## config.mk

```make
export PLATFORM = ihp-sg13g2
export DESIGN_NAME = pc_next_unit_flat
export DESIGN_NICKNAME = d
export VERILOG_FILES = /design/src/rtl/pc_next_unit_pkg.sv /design/src/rtl/pc_next_unit_if.sv /design/src/rtl/pc_next_unit_target_calc.sv /design/src/rtl/pc_next_unit.sv /design/src/flat_wrapper.sv
export SDC_FILE = /design/constraint.sdc
export NUM_CORES = 1
export LEC_CHECK = 0
export ABC_AREA = 1
export BUFFER_PORTS_ARGS = -buffer_cell sg13g2_buf_1
export CORE_UTILIZATION = 35
export DETAILED_ROUTE_END_ITERATION = 8
export GPL_TIMING_DRIVEN = 0
export MAX_ROUTING_LAYER = Metal4
export PLACE_DENSITY = 0.69
export SYNTH_ARGS = -nofsm -noshare
export SYNTH_HDL_FRONTEND = slang
export SYNTH_HIERARCHICAL = 1
export SYNTH_SLANG_ARGS = --single-unit
```

## constraint.sdc

```tcl
create_clock -name clk -period 2.9 [get_ports clk]
set_input_delay 0.29 -clock clk [delete_from_list [all_inputs] [get_ports clk]]
set_output_delay 0.29 -clock clk [all_outputs]
set_load 0.05 [all_outputs]
```

## src/rtl/pc_next_unit_pkg.sv

```systemverilog
// Shared types and constants for the fetch-stage next-PC unit.
// Imported by the target calculator and the top level.
package pc_pkg;

  typedef enum logic [2:0] {
    PC_SEQ,
    PC_BR,
    PC_J,
    PC_JR,
    PC_EXC,
    PC_PEND
  } pc_sel_e;

  typedef enum logic {
    RUN,
    HELD
  } pc_state_e;

  localparam int PC_INCR = 4;

endpackage

```

## src/rtl/pc_next_unit_if.sv

```systemverilog
// Fetch-control bundle between decode/trap logic and the PC unit.
// The master side drives redirect requests; the slave side owns the PC.
interface pc_next_unit_if #(
  parameter int XLEN = 32
);

  logic            stall;
  logic            branch;
  logic            branch_ne;
  logic            zero;
  logic [XLEN-1:0] imm_ext;
  logic            jump;
  logic [25:0]     jump_target;
  logic            jump_reg;
  logic [XLEN-1:0] rs_value;
  logic            exception;
  logic [XLEN-1:0] pc;
  logic [XLEN-1:0] pc_plus_4;
  logic [XLEN-1:0] epc;
  logic            redirect_taken;
  logic            pending;

  modport master (
    output stall, branch, branch_ne, zero,
    output imm_ext, jump, jump_target,
    output jump_reg, rs_value, exception,
    input  pc, pc_plus_4, epc,
    input  redirect_taken, pending
  );

  modport slave (
    input  stall, branch, branch_ne, zero,
    input  imm_ext, jump, jump_target,
    input  jump_reg, rs_value, exception,
    output pc, pc_plus_4, epc,
    output redirect_taken, pending
  );

endinterface

```

## src/rtl/pc_next_unit_target_calc.sv

```systemverilog
// Combinational branch/jump/JR target arithmetic.
// All sums wrap modulo 2^XLEN.
module pc_target_calc
  import pc_pkg::*;
#(
  parameter int XLEN = 32
) (
  input  logic [XLEN-1:0] pc_i,
  input  logic [XLEN-1:0] imm_ext_i,
  input  logic [XLEN-1:0] rs_value_i,
  input  logic [25:0]     jump_target_i,
  input  logic            branch_i,
  input  logic            branch_ne_i,
  input  logic            zero_i,
  output logic [XLEN-1:0] pc_plus_4_o,
  output logic [XLEN-1:0] br_tgt_o,
  output logic [XLEN-1:0] j_tgt_o,
  output logic [XLEN-1:0] jr_tgt_o,
  output logic            br_taken_o
);

  localparam logic [XLEN-1:0] WORD_MASK =
    {{(XLEN-2){1'b1}}, 2'b00};

  assign pc_plus_4_o = pc_i + XLEN'(PC_INCR);
  assign br_tgt_o    = pc_plus_4_o + (imm_ext_i << 2);
  assign j_tgt_o     = {pc_plus_4_o[XLEN-1:28],
                        jump_target_i, 2'b00};
  assign jr_tgt_o    = rs_value_i & WORD_MASK;
  assign br_taken_o  = branch_i & (zero_i ^ branch_ne_i);

endmodule

```

## src/rtl/pc_next_unit.sv

```systemverilog
// PC register with next-PC priority mux and stall-time
// redirect buffering; exceptions override everything.
module pc_next_unit
  import pc_pkg::*;
#(
  parameter int              XLEN         = 32,
  parameter logic [XLEN-1:0] RESET_VECTOR = '0,
  parameter logic [XLEN-1:0] EXC_VECTOR   = 'h180
) (
  input logic          clk,
  input logic          rst,
  pc_next_unit_if.slave bus
);

  logic [XLEN-1:0] pc_q, pc_d;
  logic [XLEN-1:0] epc_q, epc_d;
  logic [XLEN-1:0] tgt_q, tgt_d;
  logic            pend_q, pend_d;
  logic            rt_q, rt_d;
  pc_state_e       st_q, st_d;

  logic [XLEN-1:0] pp4, br_tgt, j_tgt, jr_tgt;
  logic [XLEN-1:0] sel_tgt;
  logic            br_taken;
  pc_sel_e         sel;

  pc_target_calc #(
    .XLEN(XLEN)
  ) u_calc (
    .pc_i          (pc_q),
    .imm_ext_i     (bus.imm_ext),
    .rs_value_i    (bus.rs_value),
    .jump_target_i (bus.jump_target),
    .branch_i      (bus.branch),
    .branch_ne_i   (bus.branch_ne),
    .zero_i        (bus.zero),
    .pc_plus_4_o   (pp4),
    .br_tgt_o      (br_tgt),
    .j_tgt_o       (j_tgt),
    .jr_tgt_o      (jr_tgt),
    .br_taken_o    (br_taken)
  );

  // While HELD the buffered redirect masks all new requests.
  always_comb begin
    sel = PC_SEQ;
    if (bus.exception)       sel = PC_EXC;
    else if (st_q == HELD)   sel = PC_PEND;
    else if (bus.jump_reg)   sel = PC_JR;
    else if (bus.jump)       sel = PC_J;
    else if (br_taken)       sel = PC_BR;
  end

  always_comb begin
    sel_tgt = pp4;
    unique case (sel)
      PC_SEQ:  sel_tgt = pp4;
      PC_BR:   sel_tgt = br_tgt;
      PC_J:    sel_tgt = j_tgt;
      PC_JR:   sel_tgt = jr_tgt;
      PC_EXC:  sel_tgt = EXC_VECTOR;
      PC_PEND: sel_tgt = tgt_q;
      default: sel_tgt = pp4;
    endcase
  end

  always_comb begin
    pc_d   = pc_q;
    epc_d  = epc_q;
    tgt_d  = tgt_q;
    pend_d = pend_q;
    st_d   = st_q;
    rt_d   = 1'b0;
    unique case (1'b1)
      bus.exception: begin
        pc_d   = EXC_VECTOR;
        epc_d  = pc_q;
        pend_d = 1'b0;
        st_d   = RUN;
        rt_d   = 1'b1;
      end
      !bus.exception && !bus.stall: begin
        pc_d = sel_tgt;
        rt_d = (sel != PC_SEQ);
        if (st_q == HELD) begin
          pend_d = 1'b0;
          st_d   = RUN;
        end
      end
      !bus.exception && bus.stall &&
      (st_q == RUN) && (sel != PC_SEQ): begin
        tgt_d  = sel_tgt;
        pend_d = 1'b1;
        st_d   = HELD;
      end
      default: ;
    endcase
  end

  always_ff @(posedge clk or posedge rst) begin
    if (rst) begin
      pc_q   <= RESET_VECTOR;
      epc_q  <= '0;
      tgt_q  <= '0;
      pend_q <= 1'b0;
      rt_q   <= 1'b0;
      st_q   <= RUN;
    end else begin
      pc_q   <= pc_d;
      epc_q  <= epc_d;
      tgt_q  <= tgt_d;
      pend_q <= pend_d;
      rt_q   <= rt_d;
      st_q   <= st_d;
    end
  end

  assign bus.pc             = pc_q;
  assign bus.pc_plus_4      = pp4;
  assign bus.epc            = epc_q;
  assign bus.redirect_taken = rt_q;
  assign bus.pending        = pend_q;

endmodule

```

## src/flat_wrapper.sv

```systemverilog
// flat-port wrapper written by rule: the top's interface ports become plain ports
module pc_next_unit_flat import pc_pkg::*;
#(
  parameter int              XLEN         = 32,
  parameter logic [XLEN-1:0] RESET_VECTOR = '0,
  parameter logic [XLEN-1:0] EXC_VECTOR   = 'h180
)
  (clk, rst, bus_stall, bus_branch, bus_branch_ne, bus_zero, bus_imm_ext, bus_jump, bus_jump_target, bus_jump_reg, bus_rs_value, bus_exception, bus_pc, bus_pc_plus_4, bus_epc, bus_redirect_taken, bus_pending);
  pc_next_unit_if #(.XLEN(XLEN)) bus_i ();
  input logic clk;
  input logic rst;
  input wire logic [$bits(bus_i.stall)-1:0] bus_stall;
  input wire logic [$bits(bus_i.branch)-1:0] bus_branch;
  input wire logic [$bits(bus_i.branch_ne)-1:0] bus_branch_ne;
  input wire logic [$bits(bus_i.zero)-1:0] bus_zero;
  input wire logic [$bits(bus_i.imm_ext)-1:0] bus_imm_ext;
  input wire logic [$bits(bus_i.jump)-1:0] bus_jump;
  input wire logic [$bits(bus_i.jump_target)-1:0] bus_jump_target;
  input wire logic [$bits(bus_i.jump_reg)-1:0] bus_jump_reg;
  input wire logic [$bits(bus_i.rs_value)-1:0] bus_rs_value;
  input wire logic [$bits(bus_i.exception)-1:0] bus_exception;
  output wire logic [$bits(bus_i.pc)-1:0] bus_pc;
  output wire logic [$bits(bus_i.pc_plus_4)-1:0] bus_pc_plus_4;
  output wire logic [$bits(bus_i.epc)-1:0] bus_epc;
  output wire logic [$bits(bus_i.redirect_taken)-1:0] bus_redirect_taken;
  output wire logic [$bits(bus_i.pending)-1:0] bus_pending;
  assign bus_i.stall = bus_stall;
  assign bus_i.branch = bus_branch;
  assign bus_i.branch_ne = bus_branch_ne;
  assign bus_i.zero = bus_zero;
  assign bus_i.imm_ext = bus_imm_ext;
  assign bus_i.jump = bus_jump;
  assign bus_i.jump_target = bus_jump_target;
  assign bus_i.jump_reg = bus_jump_reg;
  assign bus_i.rs_value = bus_rs_value;
  assign bus_i.exception = bus_exception;
  assign bus_pc = bus_i.pc;
  assign bus_pc_plus_4 = bus_i.pc_plus_4;
  assign bus_epc = bus_i.epc;
  assign bus_redirect_taken = bus_i.redirect_taken;
  assign bus_pending = bus_i.pending;
  pc_next_unit #(.XLEN(XLEN), .RESET_VECTOR(RESET_VECTOR), .EXC_VECTOR(EXC_VECTOR)) u_core (.clk(clk), .rst(rst), .bus(bus_i));
endmodule
```

== Word-level counts from Yosys, hierarchy flattened ==
Cells that the tools add are included.
Word-level totals
  output and inout port bits: 98
  logic and storage cells: 40
  memory bits (writable): 0
  input port bits: 99
  memories: 0
  register bits: 99
  ROM bits: 0
  bits in latches: 0
Cells by class
  bitwise gates (word level): 3
  shift operators: 0
  div/mod/pow operators: 0
  reduce and logical (&&, ||, !) cells: 12
  multiply operators: 0
  equal/unequal tests: 6
  $lt $le $gt $ge: 0
  muxes and demuxes: 11
  $add $sub $neg: 2
Operator list (count)
  one-hot mux 32 bit (5 select lines): 1
  one-hot mux 32 bit (2 select lines): 1
  adder 32 x 3 -> 32 bit (second input constant): 1
  adder 32 bit: 1
  equality test 3 x 2 -> 1 bit (second input constant): 2
  equality test 3 bit (second input constant): 2
  two-way mux 3 bit: 2
  nonzero test 3 bit: 2
  logical AND 1 bit: 4
  two-way mux 2 bit: 2
  one-hot mux 1 bit (2 select lines): 2
  nonzero test 2 bit: 2
  equality test 3 x 1 -> 1 bit (second input constant): 1
  one-hot mux 1 bit (3 select lines): 1
  zero test 1 bit: 2
  two-way mux 1 bit: 2
  inequality test 2 x 1 -> 1 bit (second input constant): 1
  AND reduction 2 bit: 1
  OR reduction 2 bit: 1
  bitwise AND 1 bit: 1
  inverter 1 bit: 1
  XOR 1 bit: 1

== Logic depth before layout (Yosys ltp) ==
Gate-level depths: netlist of the first run.
  word-level depth: 11
  gate-level depth with buffers: 42
  gate-level depth less buffers: 41

== Cells and area by module ==
The synthesis of the first run kept the hierarchy.
Modules (own cells, without submodules)
  pc_next_unit: area each 10358.4 µm², cells each 662, seq. area each 4849.9 µm², times used 1
  pc_target_calc: area each 3632.4 µm², cells each 419, seq. area each 0.0 µm², times used 1

== Worst setup path before layout of the first run ==
No wires, ideal clock.
  kind: register to register
  from: register u_core.pc_q[2] (netlist: u_core/bus.pc[2])
  to: register u_core.pc_q[31] (netlist: u_core/bus.pc[31])
  period minus slack after synthesis: 3666 ps
  data required time: 2780 ps
  cell stages (with the launch flop): 40
  data arrival time: 3547 ps
  path slack: -766 ps
  path through: dfrbpq_1 > buf_8 > nand3_1 > nor2_2 > nand3_1 > nor2b_2 > nand3_1 > nand2b_2 > nor2b_2 > nand2_2 > nor2b_2 > nand2_2 > nor2b_2 > nand2_2 > nor2b_2 > nand2_2 > nor2b_2 > nand2_2 > [... 4 more ...] > xnor2_1 > or2_1 > nand2_1 > nor2_1 > nand2_1 > nand2_2 > nand2_2 > nand2_2 > nand2_2 > nand2_2 > nand2_1 > nand2_1 > nand2_1 > nor2b_1 > nor2_1 > nand2_2 > nand2_1 > nand2_1
On the way
  cells in the longest elaborated chain, start to end: 4
RTL lines
  start, declared: RTL line pc_next_unit.sv:15  | logic [XLEN-1:0] pc_q, pc_d;
  start signal, assigned: RTL line pc_next_unit.sv:109  | pc_q <= pc_d;
  adder 32 x 3 -> 32 bit: RTL line pc_next_unit_target_calc.sv:25  | assign pc_plus_4_o = pc_i + XLEN'(PC_INCR);
  named net bus_pc_plus_4[26]: RTL line flat_wrapper.sv:23  | output wire logic [$bits(bus_i.pc_plus_4)-1:0] bus_pc_plus_4;
  adder 32 bit: RTL line pc_next_unit_target_calc.sv:26  | assign br_tgt_o = pc_plus_4_o + (imm_ext_i << 2);
  named net u_core.br_tgt[31]: RTL line pc_next_unit.sv:22  | logic [XLEN-1:0] pp4, br_tgt, j_tgt, jr_tgt;
  one-hot mux 32 bit (5 select lines): RTL line pc_next_unit.sv:56  | unique case (sel)
  one-hot mux 32 bit (2 select lines): RTL line pc_next_unit.sv:74  | unique case (1'b1)
The timed path passes the listed nets, and every way through them passes these cells.
A chain may end at the register's enable or synchronous reset.

== Final worst setup path of the first run ==
  from: register u_core.pc_q[3] (netlist: u_core/bus.pc[3])
  to: register u_core.pc_q[31] (netlist: u_core/bus.pc[31])
On the way
  cells in the longest elaborated chain, start to end: 4
RTL lines (RTL line)
  adder 32 x 3 -> 32 bit: pc_next_unit_target_calc.sv:25
  named net u_core.j_tgt[31]: pc_next_unit.sv:22
  adder 32 bit: pc_next_unit_target_calc.sv:26
  named net u_core.br_tgt[31]: pc_next_unit.sv:22
  one-hot mux 32 bit (5 select lines): pc_next_unit.sv:56
  one-hot mux 32 bit (2 select lines): pc_next_unit.sv:74
The timed path passes the listed nets, and every way through them passes these cells.

==> results of run 1 <==
[cells in the mapped netlist]
library cell / n / share of area [%]
nand2b_1: 11 / 0.71
xnor2_1: 39 / 4.0
nor2b_2: 6 / 0.54
buf_16: 3 / 0.97
nor3_2: 1 / 0.12
nor2b_1: 85 / 5.5
o21ai_1: 19 / 1.2
nand2b_2: 3 / 0.31
buf_8: 11 / 1.9
buf_2: 7 / 0.45
inv_2: 2 / 0.10
mux2_1: 32 / 4.1
nor2_2: 12 / 0.93
nor2_1: 99 / 5.1
and2_1: 2 / 0.13
nor3_1: 4 / 0.26
inv_1: 64 / 2.5
buf_4: 8 / 0.83
nand2_2: 137 / 11
nand4_1: 5 / 0.39
xor2_1: 15 / 1.6
a21oi_1: 19 / 1.2
nand3b_1: 1 / 0.091
tielo: 1 / 0.052
or2_1: 10 / 0.65
nand3_1: 54 / 3.5
buf_1: 80 / 4.1
inv_16: 1 / 0.25
dfrbpq_1: 99 / 35
nand2_1: 251 / 13
[flip-flops by register name, indices dropped and copies added, names as in the netlist]
signal	cells
u_core/bus.epc	32
u_core/st_q	1
u_core/bus.redirect_taken	1
u_core/tgt_q	32
u_core/bus.pending	1
u_core/bus.pc	32
[logic make-up after synthesis]
| family | count (synthesis) | synth area share, % |
|---|---|---|
| AOI/OAI and AO/OA | 38 | 2.46 |
| xor gates and xnor gates | 54 | 5.60 |
| buffers and inverters | 176 | 11.1 |
| DFF | 99 | 34.7 |
| muxes | 32 | 4.15 |
| other | 1 | 0.0519 |
| and+or+nand+nor | 681 | 42.0 |
[per-layer routing]
layer | track usage [%] | part of all wire [%] | up-vias
Metal2 | 24.5 | 50 | 3782
Metal3 | 15.9 | 44 | 362
Metal4 | 0.781 | 6.5 | 0
Metal1 | - | - | 4151
Metal5 | - | 0 | -
[power groups by stage]
stage / sequential, µW / combinational (µW) / clock (µW)
floorplan: 2110 / 396 / 0
global placement: 2050 / 596 / 0
detailed placement: 2040 / 629 / 0
CTS: 2020 / 697 / 1340
global route: 2030 / 794 / 1390
finish: 2020 / 731 / 1320
[critical path: cells and delay by family, from the launching register on]
family,cells,cell delay (ns)
simple gates,31,2.57
buf+inv,3,0.27
xor+xnor,2,0.24
flops,1,0.20
[through the flow]
| step | hold slack (ns) | cells | worst slack (ns) | TNS (ns) | area [µm²] |
|---|---|---|---|---|---|
| floorplan | 0.275 | 1084 | -0.734 | -11.04 | 14100 |
| global placement | 0.282 | 1219 | -0.815 | -37.88 | 15100 |
| detailed placement | 0.283 | 1272 | -0.911 | -13.39 | 15500 |
| CTS | 0.239 | 1458 | -0.616 | -13.75 | 17800 |
| global route | 0.245 | 1488 | -0.750 | -20.31 | 18400 |
| finish | 0.279 | 1488 | -0.505 | -10.64 | 18400 |
[worst paths after layout]
| kind | from | to | slack, ns | cells past startpoint |
|---|---|---|---|---|
| worst max register to register | u_core/bus.pc[3]$_DFFE_PP0P_ | u_core/bus.pc[31]$_DFFE_PP0P_ | -0.50 | 36 |
| min in group asynchronous | rst | u_core/tgt_q[16]$_DFFE_PP0P_ | 0.56 | 4 |
| max in group asynchronous | rst | u_core/tgt_q[21]$_DFFE_PP0P_ | 1.76 | 6 |
| worst max-delay path | u_core/bus.pc[3]$_DFFE_PP0P_ | u_core/bus.pc[31]$_DFFE_PP0P_ | -0.50 | 36 |
| worst min register to register | u_core/tgt_q[20]$_DFFE_PP0P_ | u_core/tgt_q[20]$_DFFE_PP0P_ | 0.29 | 2 |
| worst min-delay path | bus_exception | u_core/bus.epc[30]$_DFFE_PP0P_ | 0.28 | 3 |
[timing repair]
item / in CTS / in global routing
resized for setup: 93 / 86
setup buffers: 188 / 166
pin swaps: 40 / 54
endpoints found under the setup margin: 37 / 57
[layout make-up]
cell class / count / area [µm²] / area share [%]
multi-input cells: 805 / 7990 / 43.5
flip-flops and latches: 99 / 4860 / 26.4
repair buffers: 375 / 3080 / 16.8
plain buffers: 108 / 1170 / 6.39
clock buffers: 17 / 749 / 4.08
inverters: 67 / 417 / 2.27
clock inverters: 13 / 70.8 / 0.385
tie cells: 4 / 29.0 / 0.158
==> flow_summary.json, run 1 <==
{
  "max_freq_mhz": 294,
  "ys_ff_latch": 99,
  "fillers": 2403,
  "final-hold-violation-count": 0,
  "dr_wl_metal4_um": 2810,
  "initial_core_util_pct": 35.7,
  "max_stage_delay_ns": 0.20,
  "synthToLayoutAreaGrowth_pct": 31.2,
  "die_width_um": 235,
  "cp-start-kind": "register",
  "mostFrequentLayoutCells": "414 x buf_1, 207 x nand2_2, 181 x nand2_1, 96 x dfrbpq_1, 77 x nor2b_1",
  "clockRootBuffer": "buf_8",
  "max-cap-violations": 0,
  "fin_util_pct": 46.9,
  "final_common_cell": "buf_1",
  "worst_pin_slew_ns": 0.370,
  "crit_slowest_cell": "dfrbpq_2",
  "clockBufferDepth": 2,
  "clock_power_share_pct": 32.4,
  "drive_gt1_share_pct": 24.8,
  "final_nets": 1576,
  "cts-hold-fix-buffers": 0,
  "slew_violations": 0,
  "rsz0062_at_grt": "yes",
  "drt-total-wl_um": 43200,
  "ant_nets": 0,
  "grt_pass1_vias": 8201,
  "peakVddDrop_mv": 4.89,
  "slew_headroom_pct": 85.3,
  "status": "finished with violations",
  "syn_area_per_cell_um2": 12.9,
  "seq_power_share_pct": 49.7,
  "cts_made_buffers": 17,
  "power_frac_comb_pct": 18.0,
  "htree_levels": 4,
  "ys_warn_count": 5,
  "gp_congestion": 0.643,
  "num_rows": 52,
  "antenna_found_initial": 0,
  "violations": "fanout limit, setup timing",
  "drv_fanout": 1,
  "finClkSkew_ns": 0.00931,
  "setup_ws_ns": -0.505,
  "cpMostUsedCell": "nand2_2",
  "drc": 0,
  "critPathKind": "reg -> reg",
  "power_density_nw_per_um2": 222,
  "yosysSeqAreaShare_pct": 34.7,
  "grt_use_total_pct": 13.9,
  "core_um2": 39200,
  "period_needed_ns": 3.40,
  "dp_hpwl_um": 32200,
  "routedWlPerCell_um": 29.0,
  "grt_pass1_wl_um": 61200,
  "grt_max_degree": 17,
  "p_int_uw": 3120,
  "netSwitchingFraction_pct": 23.4,
  "drt_iter0_markers": 584,
  "p_total_uw": 4070,
  "setup_viol": 34,
  "syn-instance-count": 1081,
  "end_kind": "register",
  "insertion_delay_ns": 0.31,
  "power_leakage_uw": 1.42,
  "cts_tree": "built",
  "die_area_um2": 55200,
  "finalCritPeriodShare_pct": 117,
  "wl_metal3_um": 18800,
  "crit_required_ns": 3.09,
  "hold_path_class": "in -> reg",
  "grt_overflow": 0,
  "io_pins": 197,
  "die_y_um": 235,
  "vias": 8295,
  "via_per_inst": 5.57,
  "critPathMaxFanout": 5,
  "dr.pass1.iters": 5,
  "drt-metal2-wl_um": 21600,
  "ys_types": 30,
  "clkSlewWorstSetupHoldPaths_ns": 0.03,
  "antennaDiodeCount": 0,
  "cp.arrival_ns": 3.60,
  "portBuffers": 135,
  "cts.sinks": 99,
  "nWellTaps": 0,
  "switchingPower_uw": 953,
  "synthesis.area_um2": 14000
}
Note: power is estimated with default switching activity, not from simulation.
==> run 2: changes to the inputs <==
- PLACE_DENSITY: 0.69 -> 0.67
- clock period: 2.9 -> 3.7 ns (I/O delays scaled with it)
==> run 2 against run 1 <==
The run ends with fanout limit unresolved. Core utilization down 3.4 points. Setup slack better by 0.70 ns. Non-clock buffer count fell by 95. Design area decreased by 7.3%. Cell count shrank 6.4%. Via count down 8.7%. Global-route usage decreased by 0.83 points. Power decreased by 23%. Die area stayed put. Sequential power shrank 22%. Register-to-register slack improved by 0.71 ns. Critical path depth rose by 1. Largest power group unchanged.
==> flow_summary.json, run 2 (synthesis gave the netlist of run 1 again) <==
{
  "period_needed_ns": 3.50,
  "fillers": 2502,
  "die_area_um2": 55200,
  "rsz0062_at_grt": "yes",
  "drc": 0,
  "synthToLayoutAreaGrowth_pct": 21.7,
  "final-hold-violation-count": 0,
  "cts.sinks": 99,
  "crit_required_ns": 3.33,
  "clkSlewWorstSetupHoldPaths_ns": 0.03,
  "hold_path_class": "reg -> reg",
  "insertion_delay_ns": 0.31,
  "path_depth": 37,
  "drt-metal2-wl_um": 20600,
  "critPathMaxFanout": 3,
  "cts-hold-fix-buffers": 0,
  "slew_violations": 0,
  "finClkSkew_ns": 0.00732,
  "drt-total-wl_um": 40900,
  "gp_congestion": 0.638,
  "setup_viol": 0,
  "multi_input_area_um2": 7710,
  "portBuffers": 135,
  "grt_use_total_pct": 13.1,
  "die_width_um": 235,
  "startpoint": "u_core/bus.pc[2]$_DFFE_PP0P_",
  "die_y_um": 235,
  "dr.pass1.iters": 4,
  "hold_path_depth": 2,
  "hold-worst-slack_ns": 0.294,
  "htree_levels": 4,
  "peakVddDrop_mv": 2.62,
  "wl_metal3_um": 19100,
  "clockBufferDepth": 2,
  "grt_max_degree": 17,
  "reg2reg_slack_ns": 0.21,
  "max_stage_delay_ns": 0.19,
  "numPlacedInstances": 1272,
  "cp-start-kind": "register",
  "min_from": "u_core/tgt_q[23]$_DFFE_PP0P_",
  "worst_pin_slew_ns": 0.374,
  "violations": "fanout limit",
  "fin_area_um2": 17000,
  "final_cells": 1393,
  "drt_iter0_markers": 367,
  "slew_headroom_pct": 85.1,
  "vias": 7577,
  "io_pins": 197,
  "final_nets": 1481,
  "power_density_nw_per_um2": 184,
  "initial_core_util_pct": 35.7,
  "core_um2": 39200,
  "nWellTaps": 0,
  "grt_overflow": 0,
  "cp.buffers_inverters": 37,
  "drv_fanout": 1,
  "crit-reg2reg-launch": "u_core/bus.pc[2]$_DFFE_PP0P_",
  "max_freq_mhz": 286,
  "antenna_found_initial": 0,
  "final_common_cell": "buf_1",
  "critPathKind": "reg -> out",
  "cts_tree": "built",
  "clockRootBuffer": "buf_8",
  "cp.arrival_ns": 3.13,
  "ant_nets": 0,
  "grt_pass1_vias": 7384,
  "mostFrequentLayoutCells": "353 x buf_1, 222 x nand2_1, 166 x nand2_2, 96 x dfrbpq_1, 95 x nor2_1",
  "status": "finished with violations",
  "p_total_uw": 3140,
  "place_area_um2": 15400,
  "regArea_um2": 4860,
  "crit_family": "buffers and inverters",
  "finalCritPeriodShare_pct": 94.6,
  "num_rows": 52,
  "antennaDiodeCount": 0,
  "cts_made_buffers": 17,
  "grt_pass1_wl_um": 56500,
  "routedWlPerCell_um": 29.4,
  "power_leakage_uw": 1.47,
  "end_kind": "output port",
  "crit_slowest_cell": "dfrbpq_2",
  "dp_hpwl_um": 32300,
  "via_per_inst": 5.44,
  "cpMostUsedCell": "buf_1",
  "r2r_cells": 44,
  "drive_gt1_share_pct": 18.1,
  "dr_wl_metal4_um": 1260,
  "max-cap-violations": 0
}
[run 2: repair_timing]
action                                  CTS  global route
gates resized for setup                   5            43
endpoints found under the setup margin    7            21
setup buffers                            20            73
pin swaps                                 2            14
[run 2: cell type report]
class / instances / share of cell area (%)
clock inverter: 13 / 0.416
buffer: 109 / 6.80
multi-input combinational: 805 / 45.2
clock buffer: 17 / 4.40
sequential: 99 / 28.5
tie: 4 / 0.170
timing repair buffer: 279 / 12.1
inverter: 67 / 2.34
[run 2: through the flow]
| step | worst slack [ns] | TNS [ns] | util (%) |
|---|---|---|---|
| finish | 0.198 | 0 | 43.5 |
| global route | -0.0940 | -0.410 | 43.5 |
| CTS | 0.00808 | 0 | 41.8 |
| detailed placement | -0.0612 | -0.0973 | 39.3 |
| global placement | 0.0542 | 0 | 38.3 |
| floorplan | 0.0335 | 0 | - |
[run 2: worst paths after layout]
path,end
max,bus_pc[2]
min,u_core/tgt_q[23]$_DFFE_PP0P_
max reg2reg,u_core/bus.pc[31]$_DFFE_PP0P_
min reg2reg,u_core/tgt_q[23]$_DFFE_PP0P_
max in group asynchronous,u_core/bus.epc[10]$_DFFE_PP0P_
min in group asynchronous,u_core/tgt_q[15]$_DFFE_PP0P_
[run 2: worst reg2reg max path: cells and delay by family (launching register included)]
family | cells | stage delay (ns)
AND/OR/NAND/NOR | 36 | 2.50
flip-flops | 1 | 0.19
buffers and inverters | 7 | 0.50
XOR/XNOR | 1 | 0.17
[run 2: layer usage]
layer | global-route usage [%] | part of all wire (%)
Metal2 | 22.1 | 50
Metal5 | - | 0
Metal4 | 0 | 3.1
Metal3 | 16.3 | 47
[run 2: power breakdown]
part	total, µW	switching (µW)	internal [µW]
sequential	1580	36.8	1550
combinational	514	314	200
clock	1040	377	659
